`src/rtl/prewish_pkg.sv`:
```
// Shared definitions for the prewish button poller: state encoding, byte width,
// default timing values and the rising-edge helper.
package prewish_pkg;

  localparam int PREWISH_DW              = 8;
  localparam int PREWISH_POLL_DEFAULT    = 1200;
  localparam int PREWISH_TIMEOUT_DEFAULT = 16;

  typedef enum logic [1:0] {
    ST_IDLE = 2'b00,
    ST_REQ  = 2'b01,
    ST_WAIT = 2'b11,
    ST_EVAL = 2'b10
  } poller_state_t;

  function automatic logic [PREWISH_DW-1:0] rise_bits(input logic [PREWISH_DW-1:0] cur,
                                                      input logic [PREWISH_DW-1:0] prev);
    return cur & ~prev;
  endfunction

endpackage

```
`src/rtl/prewish_downcounter.sv`:
```
// Loadable down-counter with asynchronous reset; it saturates at zero and
// reports zero combinationally.
module prewish_downcounter
  import prewish_pkg::*;
#(
  parameter int               WIDTH     = 4,
  parameter logic [WIDTH-1:0] RESET_VAL = '0
) (
  input  logic             clk,
  input  logic             rst,
  input  logic             load,
  input  logic [WIDTH-1:0] load_value,
  input  logic             dec,
  output logic [WIDTH-1:0] count,
  output logic             zero
);

  always_ff @(posedge clk or posedge rst) begin
    if (rst) begin
      count <= RESET_VAL;
    end else if (load) begin
      count <= load_value;
    end else if (dec && (count != '0)) begin
      count <= count - WIDTH'(1);
    end
  end

  assign zero = (count == '0);

endmodule

```
`src/rtl/prewish_button_poller.sv`:
```
// Polls the prewish debouncer over the STB/DAT handshake, detects new presses and
// keeps a toggle mask. Optional auto-repeat: define PREWISH_POLLER_AUTOREPEAT_EN.
module prewish_button_poller
  import prewish_pkg::*;
#(
  parameter int                    POLL_CYCLES    = PREWISH_POLL_DEFAULT,
  parameter int                    TIMEOUT_CYCLES = PREWISH_TIMEOUT_DEFAULT,
  parameter logic [PREWISH_DW-1:0] ENABLE_MASK    = 8'hFF,
  parameter int                    REPEAT_POLLS   = 50
) (
  input  logic                  CLK_I,
  input  logic                  RST_I,
  output logic                  STB_O,
  output logic [PREWISH_DW-1:0] DAT_O,
  input  logic                  STB_I,
  input  logic [PREWISH_DW-1:0] DAT_I,
  output logic [PREWISH_DW-1:0] o_status,
  output logic [PREWISH_DW-1:0] o_pressed,
  output logic [PREWISH_DW-1:0] o_mask,
  output logic                  o_timeout,
  output logic                  o_alive
);

  localparam int PW = $clog2(POLL_CYCLES);
  localparam int TW = $clog2(TIMEOUT_CYCLES);
  localparam logic [PW-1:0] POLL_LOAD = PW'(POLL_CYCLES - 1);
  localparam logic [TW-1:0] TMO_LOAD  = TW'(TIMEOUT_CYCLES - 1);

  if (POLL_CYCLES < 2 || TIMEOUT_CYCLES < 4 || REPEAT_POLLS < 1) begin : g_param_check
    $error("prewish_button_poller: illegal parameter value");
  end

  poller_state_t state, state_next;
  logic poll_load, poll_dec, poll_zero;
  logic tmo_load, tmo_dec, tmo_zero;
  logic capture, tmo_hit, eval;
  logic [PW-1:0] poll_count;
  logic [TW-1:0] tmo_count;
  logic [PREWISH_DW-1:0] captured, new_pressed, prev;

  prewish_downcounter #(.WIDTH(PW), .RESET_VAL(POLL_LOAD)) u_poll_cnt (
    .clk(CLK_I), .rst(RST_I), .load(poll_load), .load_value(POLL_LOAD),
    .dec(poll_dec), .count(poll_count), .zero(poll_zero)
  );

  prewish_downcounter #(.WIDTH(TW), .RESET_VAL(TMO_LOAD)) u_tmo_cnt (
    .clk(CLK_I), .rst(RST_I), .load(tmo_load), .load_value(TMO_LOAD),
    .dec(tmo_dec), .count(tmo_count), .zero(tmo_zero)
  );

  always_ff @(posedge CLK_I or posedge RST_I) begin
    if (RST_I) state <= ST_IDLE;
    else       state <= state_next;
  end

  always_comb begin
    state_next = state;
    poll_load  = 1'b0;
    poll_dec   = 1'b0;
    tmo_load   = 1'b0;
    tmo_dec    = 1'b0;
    capture    = 1'b0;
    tmo_hit    = 1'b0;
    eval       = 1'b0;
    case (state)
      ST_IDLE: begin
        if (poll_zero) state_next = ST_REQ;
        else           poll_dec   = 1'b1;
      end
      ST_REQ: begin
        tmo_load   = 1'b1;
        state_next = ST_WAIT;
      end
      ST_WAIT: begin
        if (STB_I) begin
          capture    = 1'b1;
          state_next = ST_EVAL;
        end else if (tmo_zero) begin
          tmo_hit    = 1'b1;
          poll_load  = 1'b1;
          state_next = ST_IDLE;
        end else begin
          tmo_dec = 1'b1;
        end
      end
      ST_EVAL: begin
        eval       = 1'b1;
        poll_load  = 1'b1;
        state_next = ST_IDLE;
      end
      default: state_next = ST_IDLE;
    endcase
  end

  assign STB_O    = (state == ST_REQ);
  assign DAT_O    = ENABLE_MASK;
  assign captured = DAT_I & ENABLE_MASK;

`ifdef PREWISH_POLLER_AUTOREPEAT_EN
  logic [7:0] hold;
  logic       held, repeat_fire;

  // A hold counts a poll whose non-zero status matches the previous one.
  assign held        = (captured != '0) && (captured == prev);
  assign repeat_fire = held && (hold == 8'(REPEAT_POLLS - 1));
  assign new_pressed = rise_bits(captured, prev) | (repeat_fire ? captured : '0);

  always_ff @(posedge CLK_I or posedge RST_I) begin
    if (RST_I) begin
      hold <= '0;
    end else if (capture) begin
      if (held && !repeat_fire) hold <= hold + 8'd1;
      else                      hold <= '0;
    end
  end
`else
  assign new_pressed = rise_bits(captured, prev);
`endif

  // o_pressed is loaded at capture so it is visible only during the EVAL cycle.
  always_ff @(posedge CLK_I or posedge RST_I) begin
    if (RST_I) begin
      o_status  <= '0;
      o_pressed <= '0;
      o_mask    <= '0;
      prev      <= '0;
      o_timeout <= 1'b0;
      o_alive   <= 1'b0;
    end else begin
      o_pressed <= '0;
      if (capture) begin
        o_status  <= captured;
        o_pressed <= new_pressed;
      end
      if (eval) begin
        o_mask  <= o_mask ^ o_pressed;
        prev    <= o_status;
        o_alive <= ~o_alive;
      end
      if (tmo_hit) o_timeout <= 1'b1;
    end
  end

endmodule

```
`config.mk`:
```
export PLATFORM = asap7
export DESIGN_NAME = prewish_button_poller
export DESIGN_NICKNAME = d
export VERILOG_FILES = /design/src/rtl/prewish_pkg.sv /design/src/rtl/prewish_downcounter.sv /design/src/rtl/prewish_button_poller.sv
export SDC_FILE = /design/constraint.sdc
export NUM_CORES = 1
export LEC_CHECK = 0
export BUFFER_PORTS_ARGS = -buffer_cell BUFx2_ASAP7_75t_R
export CAP_MARGIN = 25
export CELL_PAD_IN_SITES_DETAIL_PLACEMENT = 0
export CELL_PAD_IN_SITES_GLOBAL_PLACEMENT = 1
export CORE_MARGIN = 1.2
export CORE_UTILIZATION = 49
export CORNER = BC
export DETAILED_ROUTE_END_ITERATION = 16
export GPL_TIMING_DRIVEN = 0
export HOLD_SLACK_MARGIN = 10.0
export PLACE_DENSITY = 0.85
export SLEW_MARGIN = 30
export SYNTH_ARGS = -nofsm -noshare
export SYNTH_HDL_FRONTEND = slang
export SYNTH_SLANG_ARGS = --single-unit
```
`constraint.sdc`:
```
# times in ps, capacitances in fF
create_clock -name CLK_I -period 450 [get_ports CLK_I]
set_clock_uncertainty 5 [all_clocks]
set_input_delay 90 -clock CLK_I [delete_from_list [all_inputs] [get_ports CLK_I]]
set_output_delay 90 -clock CLK_I [all_outputs]
set_load 3 [all_outputs]
```
==> reports/metrics.yaml, run 1 <==
outcome: "complete, no violations"
start_kind: "flip-flop"
gp_congestion: 0.541
yosys_warnings: 1
postCtsHoldBufs: 0
syn-cell-area_um2: 36.1
cts_setup_buffers: 0
h-tree-depth: 2
fmax_mhz: 3880
maxSlewViolCount: 0
ys_seq_area_share_pct: 53.6
critPathKind: "flip-flop to primary output"
vias: 2303
tritoncts: "done"
worst_ep_arrival_time_ps: 163
synthCells: 233
core_um2: 71.4
wl_m3_um: 296
synth_cell_types: 27
dp_slack_ps: 241
drtIter0Drc: 47
final_common_cell: "TIEHIx1"
drive_gt1_share_pct: 31.8
drt-m2-wl_um: 249
leakage_uw: 0.0210
grt_usage_pct: 6.45
wire_per_inst_um: 1.52
die_area_um2: 121
grt_first_pass_wirelength_um: 1020
startpoint: "state[0]$_DFFE_PP0P_"
diodes: 0
rsz0062_at_grt: "false"
r2r_slack_ps: 265
total_power_uw: 667
vias_per_cell: 5.77
ff2ff_path_depth: 4
grt_pass1_vias: 2162
r2r_end: "u_poll_cnt.count[8]$_DFFE_PP0P_"
dr.pass1.iters: 2
dpl.cell_count: 391
numCtsBuffers: 5
area_growth_pct: 22.8
required_ps: 355
overflow: 0
final_nets: 347
numClockSinks: 51
route.m4.wl_um: 42
peakVddDrop_mv: 3.15
p_per_area_nw_per_um2: 15100
setup_ws_ps: 192
clock-root-buffer: "BUFx2"
tightest_slew_ps: 90.4
ctsLongestPathBuffers: 2
cts.clk_slew.worst_paths_ps: 38
die_w_um: 11.0
row_count: 31
start_util_pct: 50.5
io_buffers: 37
routed.top_layer: "M5"
grt_max_degree: 31
ys_ff_latch: 51
avgSynthCellArea_um2: 0.155
drv_cap: 0
final_cell_mix: "TIEHIx1, BUFx2, DFFASRHQNx1, INVx1"
min_path_type: "flip-flop to flip-flop"
drt-total-wl_um: 607
crit_fanout: 10
pin_count: 46
dp_hpwl_um: 460
clock_latency_ps: 45
final_cells: 399
finalSetupViolCount: 0
fin_tns_setup_ps: 0
end_kind: "primary output"
hold_viol_final: 0
crit_end: "STB_O"
cts.repair.resized: 0
detail-route-antenna-nets: 0
min_from: "prev[4]$_DFFE_PP0P_"
relSlewSlack_pct: 71.8
drc_errors: 0
r2r_start: "u_poll_cnt.count[4]$_DFFE_PP0P_"
period_share_pct: 57.3
die_h_um: 11.0
timing.final.crit_period_ps: 258
metal layers:
metal,GRT usage (%),up-vias
M5,1.60,0
M3,12.9,101
M7,0,-
M2,14.5,1275
M6,0,0
M4,2.56,30
M1,-,897
worst max-delay path, cell delays in order (launching register included):
cell and delay, ps:
DFFASRHQNx1 48, BUFx6f 19, INVx1 12, AND2x2 20, BUFx2 18
cells in the mapped netlist, drive strengths merged:
| cell | count | area share (%) |
|---|---|---|
| AND2 | 7 | 2.0 |
| AND3 | 20 | 4.9 |
| AND4 | 8 | 2.3 |
| AND5 | 3 | 1.9 |
| AO21 | 20 | 4.9 |
| AO31 | 2 | 1.3 |
| AOI21 | 2 | 0.65 |
| BUF | 15 | 3.3 |
| DFFASRHQN | 51 | 54 |
| INV | 37 | 4.5 |
| NAND2 | 15 | 3.8 |
| NAND3 | 1 | 0.44 |
| NOR2 | 3 | 0.73 |
| OA21 | 18 | 5.1 |
| OAI21 | 4 | 1.3 |
| OAI22 | 1 | 0.40 |
| OR2 | 3 | 0.73 |
| OR3 | 7 | 1.7 |
| OR4 | 2 | 0.57 |
| TIEHI | 1 | 0.12 |
| XNOR2 | 13 | 5.8 |
layout make-up:
class / instances / area, µm²
inverter: 37 / 1.63
sequential: 51 / 19.3
tie: 59 / 2.58
multi-input combinational: 129 / 13.9
fill: 395 / 27.1
clock buffer: 5 / 0.365
timing repair buffer: 38 / 3.02
clock inverter: 3 / 0.481
buffer: 15 / 1.20
tap: 62 / 1.81
logic make-up (layout without fill, tap and decap cells):
kind of cell              Yosys count  after routing  share of synthesized area (%)
AOI/OAI and AO/OA                  47             47                           13.6
xor gates and xnor gates           13             13                           5.82
buffers and inverters              52             98                           7.80
DFF                                51             51                           53.6
other                               1             59                          0.121
and+or+nand+nor                    69             69                           19.0
flip-flops by register name, summed over array words and instances, names as in the netlist:
name,flops
state,2
o_status,8
prev,8
o_pressed,8
u_poll_cnt.count,11
o_alive,1
u_tmo_cnt.count,4
o_timeout,1
o_mask,8
worst min-delay path by stage:
stage,to,cells past startpoint
2_1_floorplan,u_tmo_cnt.count[3]$_DFFE_PP1P_,1
3_3_place_gp,o_pressed[2]$_DFF_PP0_,1
4_1_cts,o_pressed[4]$_DFF_PP0_,1
6_report,o_pressed[4]$_DFF_PP0_,1
3_5_place_dp,u_tmo_cnt.count[3]$_DFFE_PP1P_,1
5_1_grt,o_pressed[4]$_DFF_PP0_,1
per-stage QoR:
step	hold slack (ps)	utilization [%]	area (µm²)
final	36.3	62.0	44.3
after global routing	37.6	62.0	44.3
after CTS	36.0	62.0	44.3
after detailed placement	36.8	60.8	43.4
after global placement	36.6	60.4	43.1
after floorplan	35.1	-	38.6
power breakdown:
| part | switching, µW | internal, µW |
|---|---|---|
| Sequential | 37.7 | 230 |
| Combinational | 165 | 154 |
| Clock | 60.3 | 20.8 |
| Total | 263 | 405 |
(Power assumes the default switching activity.)
==> run 2, diff against run 1 <==
--- a/config.mk
+++ b/config.mk
@@ -10,12 +10,12 @@
 export CELL_PAD_IN_SITES_DETAIL_PLACEMENT = 0
 export CELL_PAD_IN_SITES_GLOBAL_PLACEMENT = 1
 export CORE_MARGIN = 1.2
-export CORE_UTILIZATION = 49
+export CORE_UTILIZATION = 46
 export CORNER = BC
 export DETAILED_ROUTE_END_ITERATION = 16
 export GPL_TIMING_DRIVEN = 0
 export HOLD_SLACK_MARGIN = 10.0
-export PLACE_DENSITY = 0.85
+export PLACE_DENSITY = 0.8
 export SLEW_MARGIN = 30
 export SYNTH_ARGS = -nofsm -noshare
 export SYNTH_HDL_FRONTEND = slang
==> constraint.sdc (replaced) <==
# times in ps, capacitances in fF
create_clock -name CLK_I -period 261 [get_ports CLK_I]
set_clock_uncertainty 5 [all_clocks]
set_input_delay 52.2 -clock CLK_I [delete_from_list [all_inputs] [get_ports CLK_I]]
set_output_delay 52.2 -clock CLK_I [all_outputs]
set_load 3 [all_outputs]
==> run 2 against run 1 <==
  * Critical path depth is the same
  * Global-route usage shrank 0.36 points
  * Clock power grew 85%
  * Design area grew 0.92%
  * Final cell count grew 1.3%
  * Register-to-register slack lost 190 ps
  * Total power grew 74%
  * Sequential power grew 72%
==> reports/metrics.yaml, run 2 (same netlist as run 1, synthesis figures left out) <==
final_common_cell: "TIEHIx1"
period_share_pct: 83.5
die_h_um: 11.3  # +2.5%
dr.pass1.iters: 3  # +1
required_ps: 204  # -151 ps
diodes: 0  # unchanged
worst_ep_arrival_time_ps: 161  # -2 ps
design_area_um2: 44.7  # +0.92%
dp_hpwl_um: 464  # +0.96%
clock-root-buffer: "BUFx2"
fin_tns_setup_ps: 0  # unchanged
ff2ff_path_depth: 4  # unchanged
max_stage_delay_ps: 48  # about the same
wl_m3_um: 289  # -2.4%
timing.final.crit_period_ps: 218
critPathKind: "flip-flop to primary output"
wire_per_inst_um: 1.52  # about the same
cp_num_buf_inv: 3  # unchanged
grt_pass1_vias: 2096  # -3.1%
detail-route-antenna-nets: 0  # unchanged
critPathSlowestCell: "DFFASRHQNx1"
drc_errors: 0  # unchanged
overflow: 0  # unchanged
rsz0062_at_grt: "false"
regMostFlops: "u_poll_cnt.count"
outcome: "complete, no violations"
grt_usage_pct: 6.08  # -0.36 points
vias_per_cell: 5.72  # -0.94%
largest_reg_flops: 11  # unchanged
cts.clk_slew.worst_paths_ps: 36  # -2 ps
die_area_um2: 127  # +5.1%
drtIter0Drc: 15  # -68%
drv_cap: 0  # unchanged
min_path_type: "input pin to asynchronous set/reset pin"
finalSetupViolCount: 0  # unchanged
final_cell_mix: "TIEHIx1, BUFx2, DFFASRHQNx1, INVx1"
gp_congestion: 0.546  # +0.79%
numClockSinks: 51  # unchanged
critical_path_depth: 4  # unchanged
fmax_mhz: 4590
drive_gt1_share_pct: 32.4  # +0.60 points
final_nets: 350  # +0.86%
start_kind: "flip-flop"
tightest_slew_ps: 50.5  # -39.9 ps
drt-m2-wl_um: 245  # -1.6%
route.m4.wl_um: 54  # +29%
grt_max_degree: 29  # -6.5%
drt-total-wl_um: 615  # +1.3%
ctsLongestPathBuffers: 2  # unchanged
area_growth_pct: 23.9
clock_latency_ps: 43  # about the same
leakage_uw: 0.0215  # +2.4%
die_w_um: 11.3  # +2.5%
row_count: 32  # +3.2%
tritoncts: "done"
core_um2: 76.0  # +6.5%
start_util_pct: 47.4  # -3.1 points
io_buffers: 37  # unchanged
p_per_area_nw_per_um2: 26000  # +73%
crit_chain: "BUFx6f -> INVx1 -> AND2x2 -> BUFx2"
relSlewSlack_pct: 84.2  # +12 points
peakVddDrop_mv: 6.08  # +93%
crit_fanout: 10  # unchanged
placed_area_um2: 43.8  # +0.87%
hold_viol_final: 0  # unchanged
crit_family: "buffers and inverters"
maxSlewViolCount: 0  # unchanged
grt_first_pass_wirelength_um: 987  # -3.2%
h-tree-depth: 2  # unchanged
end_kind: "primary output"
numCtsBuffers: 5  # unchanged
vias: 2310  # +0.30%
pin_count: 46  # unchanged
-- run 2: worst min-delay path: stages --
cell	delay [ps]
BUFx2	11
INVx2	6
BUFx16f	17
-- run 2: worst paths after layout --
| path | end | start | slack, ps |
|---|---|---|---|
| max | STB_O | state[0]$_DFFE_PP0P_ | 43 |
| min | o_mask[4]$_DFFE_PP0P_ | RST_I | 13 |
| max reg2reg | u_poll_cnt.count[9]$_DFFE_PP0P_ | u_poll_cnt.count[1]$_DFFE_PP1P_ | 76 |
| min reg2reg | o_pressed[3]$_DFF_PP0_ | prev[3]$_DFFE_PP0P_ | 36 |
| max in group asynchronous | u_tmo_cnt.count[1]$_DFFE_PP1P_ | RST_I | 179 |
| min in group CLK_I | o_pressed[7]$_DFF_PP0_ | DAT_I[7] | 13 |
-- run 2: timing repair --
item	CTS	global route
hold buffers	0	2
endpoints found under the hold margin	0	2
setup endpoints to repair	0	0
setup buffers	0	0
gates resized for setup	0	0
-- run 2: metrics by stage --
| stage | worst slack (ps) | total power, µW | utilization [%] | instances | hold slack, ps |
|---|---|---|---|---|---|
| after floorplan | 56.6 | 912 | - | 291 | 35.1 |
| after global placement | 10.2 | 1020 | 56.7 | 392 | 37.1 |
| after detailed placement | 80.7 | 1020 | 57.6 | 394 | 37.0 |
| after CTS | 40.6 | 1170 | 58.6 | 402 | 10.7 |
| after global routing | 33.1 | 1210 | 58.8 | 404 | 10.1 |
| final | 43.0 | 1160 | 58.8 | 404 | 12.6 |
-- run 2: routing by layer --
| layer | vias to the layer above | track usage, % | share of wire [%] |
|---|---|---|---|
| M1 | 904 | - | - |
| M2 | 1268 | 14.0 | 40 |
| M3 | 107 | 11.9 | 47 |
| M4 | 31 | 2.06 | 8.8 |
| M5 | 0 | 1.86 | 4.1 |
| M6 | 0 | 0 | 0 |
| M7 | - | 0 | 0 |
-- run 2: area by class of cell --
type                    instances  area (µm²)
fillers                       439        31.4
tie cells                      59        2.58
multi-input cells             129        13.9
plain buffers                  15        1.20
well taps                      64        1.87
clock inverters                 2       0.190
inverters                      37        1.63
repair buffers                 41        3.48
clock buffers                   6       0.539
flip-flops and latches         51        19.3
-- run 2: where the power goes --
group | total (µW) | switching (µW) | internal (µW) | leakage (µW)
logic | 551 | 284 | 267 | 0.0151
registers | 462 | 65.0 | 397 | 0.00588
clock network | 150 | 99.7 | 50.1 | 0.000516
total | 1160 | 449 | 714 | 0.0215
==> run 3, diff against run 2 <==
--- a/config.mk
+++ b/config.mk
@@ -10,12 +10,12 @@
 export CELL_PAD_IN_SITES_DETAIL_PLACEMENT = 0
 export CELL_PAD_IN_SITES_GLOBAL_PLACEMENT = 1
 export CORE_MARGIN = 1.2
-export CORE_UTILIZATION = 46
+export CORE_UTILIZATION = 41
 export CORNER = BC
 export DETAILED_ROUTE_END_ITERATION = 16
 export GPL_TIMING_DRIVEN = 0
 export HOLD_SLACK_MARGIN = 10.0
-export PLACE_DENSITY = 0.8
+export PLACE_DENSITY = 0.76
 export SLEW_MARGIN = 30
 export SYNTH_ARGS = -nofsm -noshare
 export SYNTH_HDL_FRONTEND = slang
==> constraint.sdc (replaced) <==
# times in ps, capacitances in fF
create_clock -name CLK_I -period 199 [get_ports CLK_I]
set_clock_uncertainty 5 [all_clocks]
set_input_delay 39.8 -clock CLK_I [delete_from_list [all_inputs] [get_ports CLK_I]]
set_output_delay 39.8 -clock CLK_I [all_outputs]
set_load 3 [all_outputs]
==> run 3 against run 2 <==
  * Worst setup slack got worse by 39 ps
  * Combinational power is 34% higher
  * Global-route usage decreased by 0.16 points
  * Critical path depth up 2
  * Sequential power rose by 31%
  * Clock-buffer cell count increased by 1
  * Non-clock buffer count up 10
  * Die area rose by 9.5%
  * Via count is 3.1% higher
==> reports/metrics.yaml, run 3 (same netlist as run 1, synthesis figures left out) <==
register_area_um2: 19.3  # unchanged
timing.final.crit_period_ps: 195
final_common_cell: "BUFx2"
maxSlewViolCount: 0  # unchanged
fmax_mhz: 5120
setup_ws_ps: 3.69  # -39.4 ps
crit_fanout: 9  # -1
switching_share_pct: 37.9  # -0.65 points
grt_pass1_vias: 2247  # +7.2%
fin_tns_setup_ps: 0  # unchanged
clock-root-buffer: "BUFx2"
die_area_um2: 139  # +9.5%
regMostFlops: "u_poll_cnt.count"
vias: 2382  # +3.1%
min_path_type: "input pin to flip-flop"
rsz0062_at_grt: "true"
grt_usage_pct: 5.92  # -0.16 points
start_util_pct: 42.3  # -5.1 points
drv_cap: 0  # unchanged
finalSetupViolCount: 0  # unchanged
grt_busiest_layer: "M2"
relSlewSlack_pct: 84.4  # +0.15 points
grt_first_pass_wirelength_um: 1070  # +8.1%
grtUsagem2_pct: 13.0  # -0.98 points
max_stage_delay_ps: 47  # about the same
ctsLongestPathBuffers: 2  # unchanged
drc_errors: 0  # unchanged
peakVddDrop_mv: 7.64  # +26%
min_from: "DAT_I[5]"
drive_gt1_share_pct: 34.6  # +2.2 points
pin_count: 46  # unchanged
hold_depth: 3
die_w_um: 11.8  # +4.7%
wire_per_inst_um: 1.54  # +1.2%
p_per_area_nw_per_um2: 33900  # +30%
gp_congestion: 0.502  # -8.0%
detail-route-antenna-nets: 0  # unchanged
vias_per_cell: 5.70  # -0.34%
grt_max_degree: 26  # -10%
clock_latency_ps: 42  # about the same
crit_chain: "BUFx6f -> BUFx3 -> AND5x2 -> AND5x2 -> XNOR2x1 -> AND2x4"
numClockSinks: 51  # unchanged
internal_power_uw: 960  # +34%
die_h_um: 11.8  # +4.7%
cp_common_cell: "AND5x2"
crit_family: "simple AND/OR/NAND/NOR gates"
start_kind: "flip-flop"
final_nets: 360  # +2.9%
diodes: 0  # unchanged
total_power_uw: 1550  # +33%
r2r_slack_ps: 4  # -73 ps
multi_input_area_um2: 13.9  # +0.42%
fin_util_pct: 53.5  # -5.2 points
tritoncts: "done"
tightest_slew_ps: 50.0  # -0.466 ps
r2r_start: "state[0]$_DFFE_PP0P_"
dp_hpwl_um: 474  # +2.2%
critPathSlowestCell: "DFFASRHQNx1"
cts.clk_slew.worst_paths_ps: 34  # -2 ps
hold_viol_final: 0  # unchanged
required_ps: 224  # +20 ps
placed_area_um2: 43.9  # +0.27%
drt-total-wl_um: 644  # +4.7%
end_kind: "flip-flop"
period_share_pct: 98.1
h-tree-depth: 2  # unchanged
io_buffers: 37  # unchanged
fillers: 490  # +12%
dp_slack_ps: 18.7  # -62.0 ps
whs_endpoint: "o_pressed[5]$_DFF_PP0_"
m3_usage_pct: 12.2  # +0.30 points
largest_reg_flops: 11  # unchanged
area_growth_pct: 26.6
p_switching_uw: 587  # +31%
numCtsBuffers: 5  # unchanged
leakage_uw: 0.0221  # +2.8%
clkPwrFrac_pct: 13.0  # about the same
combPwrFrac_pct: 47.7  # +0.3 points
outcome: "complete, no violations"
critPathKind: "flip-flop to flip-flop"
final_cell_mix: "BUFx2, TIEHIx1, DFFASRHQNx1, INVx1"
p_seq_share_pct: 39.3  # -0.4 points
ff2ff_path_depth: 6  # +2
design_area_um2: 45.7  # +2.2%
cp_num_buf_inv: 2  # -1
core_um2: 85.3  # +12%
use_m4_pct: 1.89  # -0.16 points
drtIter0Drc: 68  # +53
r2r_end: "u_poll_cnt.count[9]$_DFFE_PP0P_"
row_count: 34  # +6.3%
overflow: 0  # unchanged
worst_ep_arrival_time_ps: 220  # +60 ps
dr.pass1.iters: 2  # -1
-- run 3: area by class of cell --
type                            count  area share (%)
Buffer                             15            2.62
Clock buffer                        7            1.47
Clock inverter                      1           0.192
Inverter                           37            3.61
Multi-Input combinational cell    129            30.5
Sequential cell                    51            42.4
Tap cell                           68            4.34
Tie cell                           59            5.65
Timing Repair Buffer               51            9.26
-- run 3: power by group through the flow --
stage	logic [µW]	registers [µW]	clock network [µW]
floorplan	586	610	0
global placement	716	620	0
detailed placement	727	619	0
CTS	739	608	205
global route	774	616	215
finish	739	607	201
-- run 3: stage by stage --
step | hold slack, ps | cells
floorplan | 33.6 | 291
global placement | 37.0 | 396
detailed placement | 37.0 | 398
CTS | 11.4 | 417
global route | 10.0 | 418
finish | 12.5 | 418
-- run 3: what timing repair did --
item,in CTS,in global routing
pin swaps,0,1
setup endpoints to repair,1,2
cloned,0,0
hold endpoints to repair,22,1
hold buffers,10,1
resized for setup,0,2
setup buffers,1,0
-- run 3: routing by layer --
metal | share of wire [%] | wire, µm | vias to the layer above
M7 | 0 | 0 | -
M6 | 0 | 0 | 0
M5 | 4.3 | 28 | 0
M4 | 7.0 | 45 | 34
M3 | 50 | 323 | 99
M2 | 38 | 246 | 1326
M1 | - | - | 923
-- run 3: worst min-delay path, stage by stage --
cell and delay (ps):
BUFx2 10, BUFx2 13, AND3x1 11
-- run 3: how the worst max path moves through the flow --
stage / startpoint / end / slack [ps] / cells past startpoint
after global placement: RST_I / u_tmo_cnt.count[0]$_DFFE_PP1P_ / -40 / 2
final: state[0]$_DFFE_PP0P_ / u_poll_cnt.count[9]$_DFFE_PP0P_ / 4 / 6
after CTS: state[0]$_DFFE_PP0P_ / u_poll_cnt.count[9]$_DFFE_PP0P_ / 1 / 6
after floorplan: RST_I / u_poll_cnt.count[0]$_DFFE_PP1P_ / 7 / 1
after detailed placement: u_poll_cnt.count[4]$_DFFE_PP0P_ / u_poll_cnt.count[9]$_DFFE_PP0P_ / 19 / 4
after global routing: state[0]$_DFFE_PP0P_ / u_poll_cnt.count[9]$_DFFE_PP0P_ / -0.2 / 6
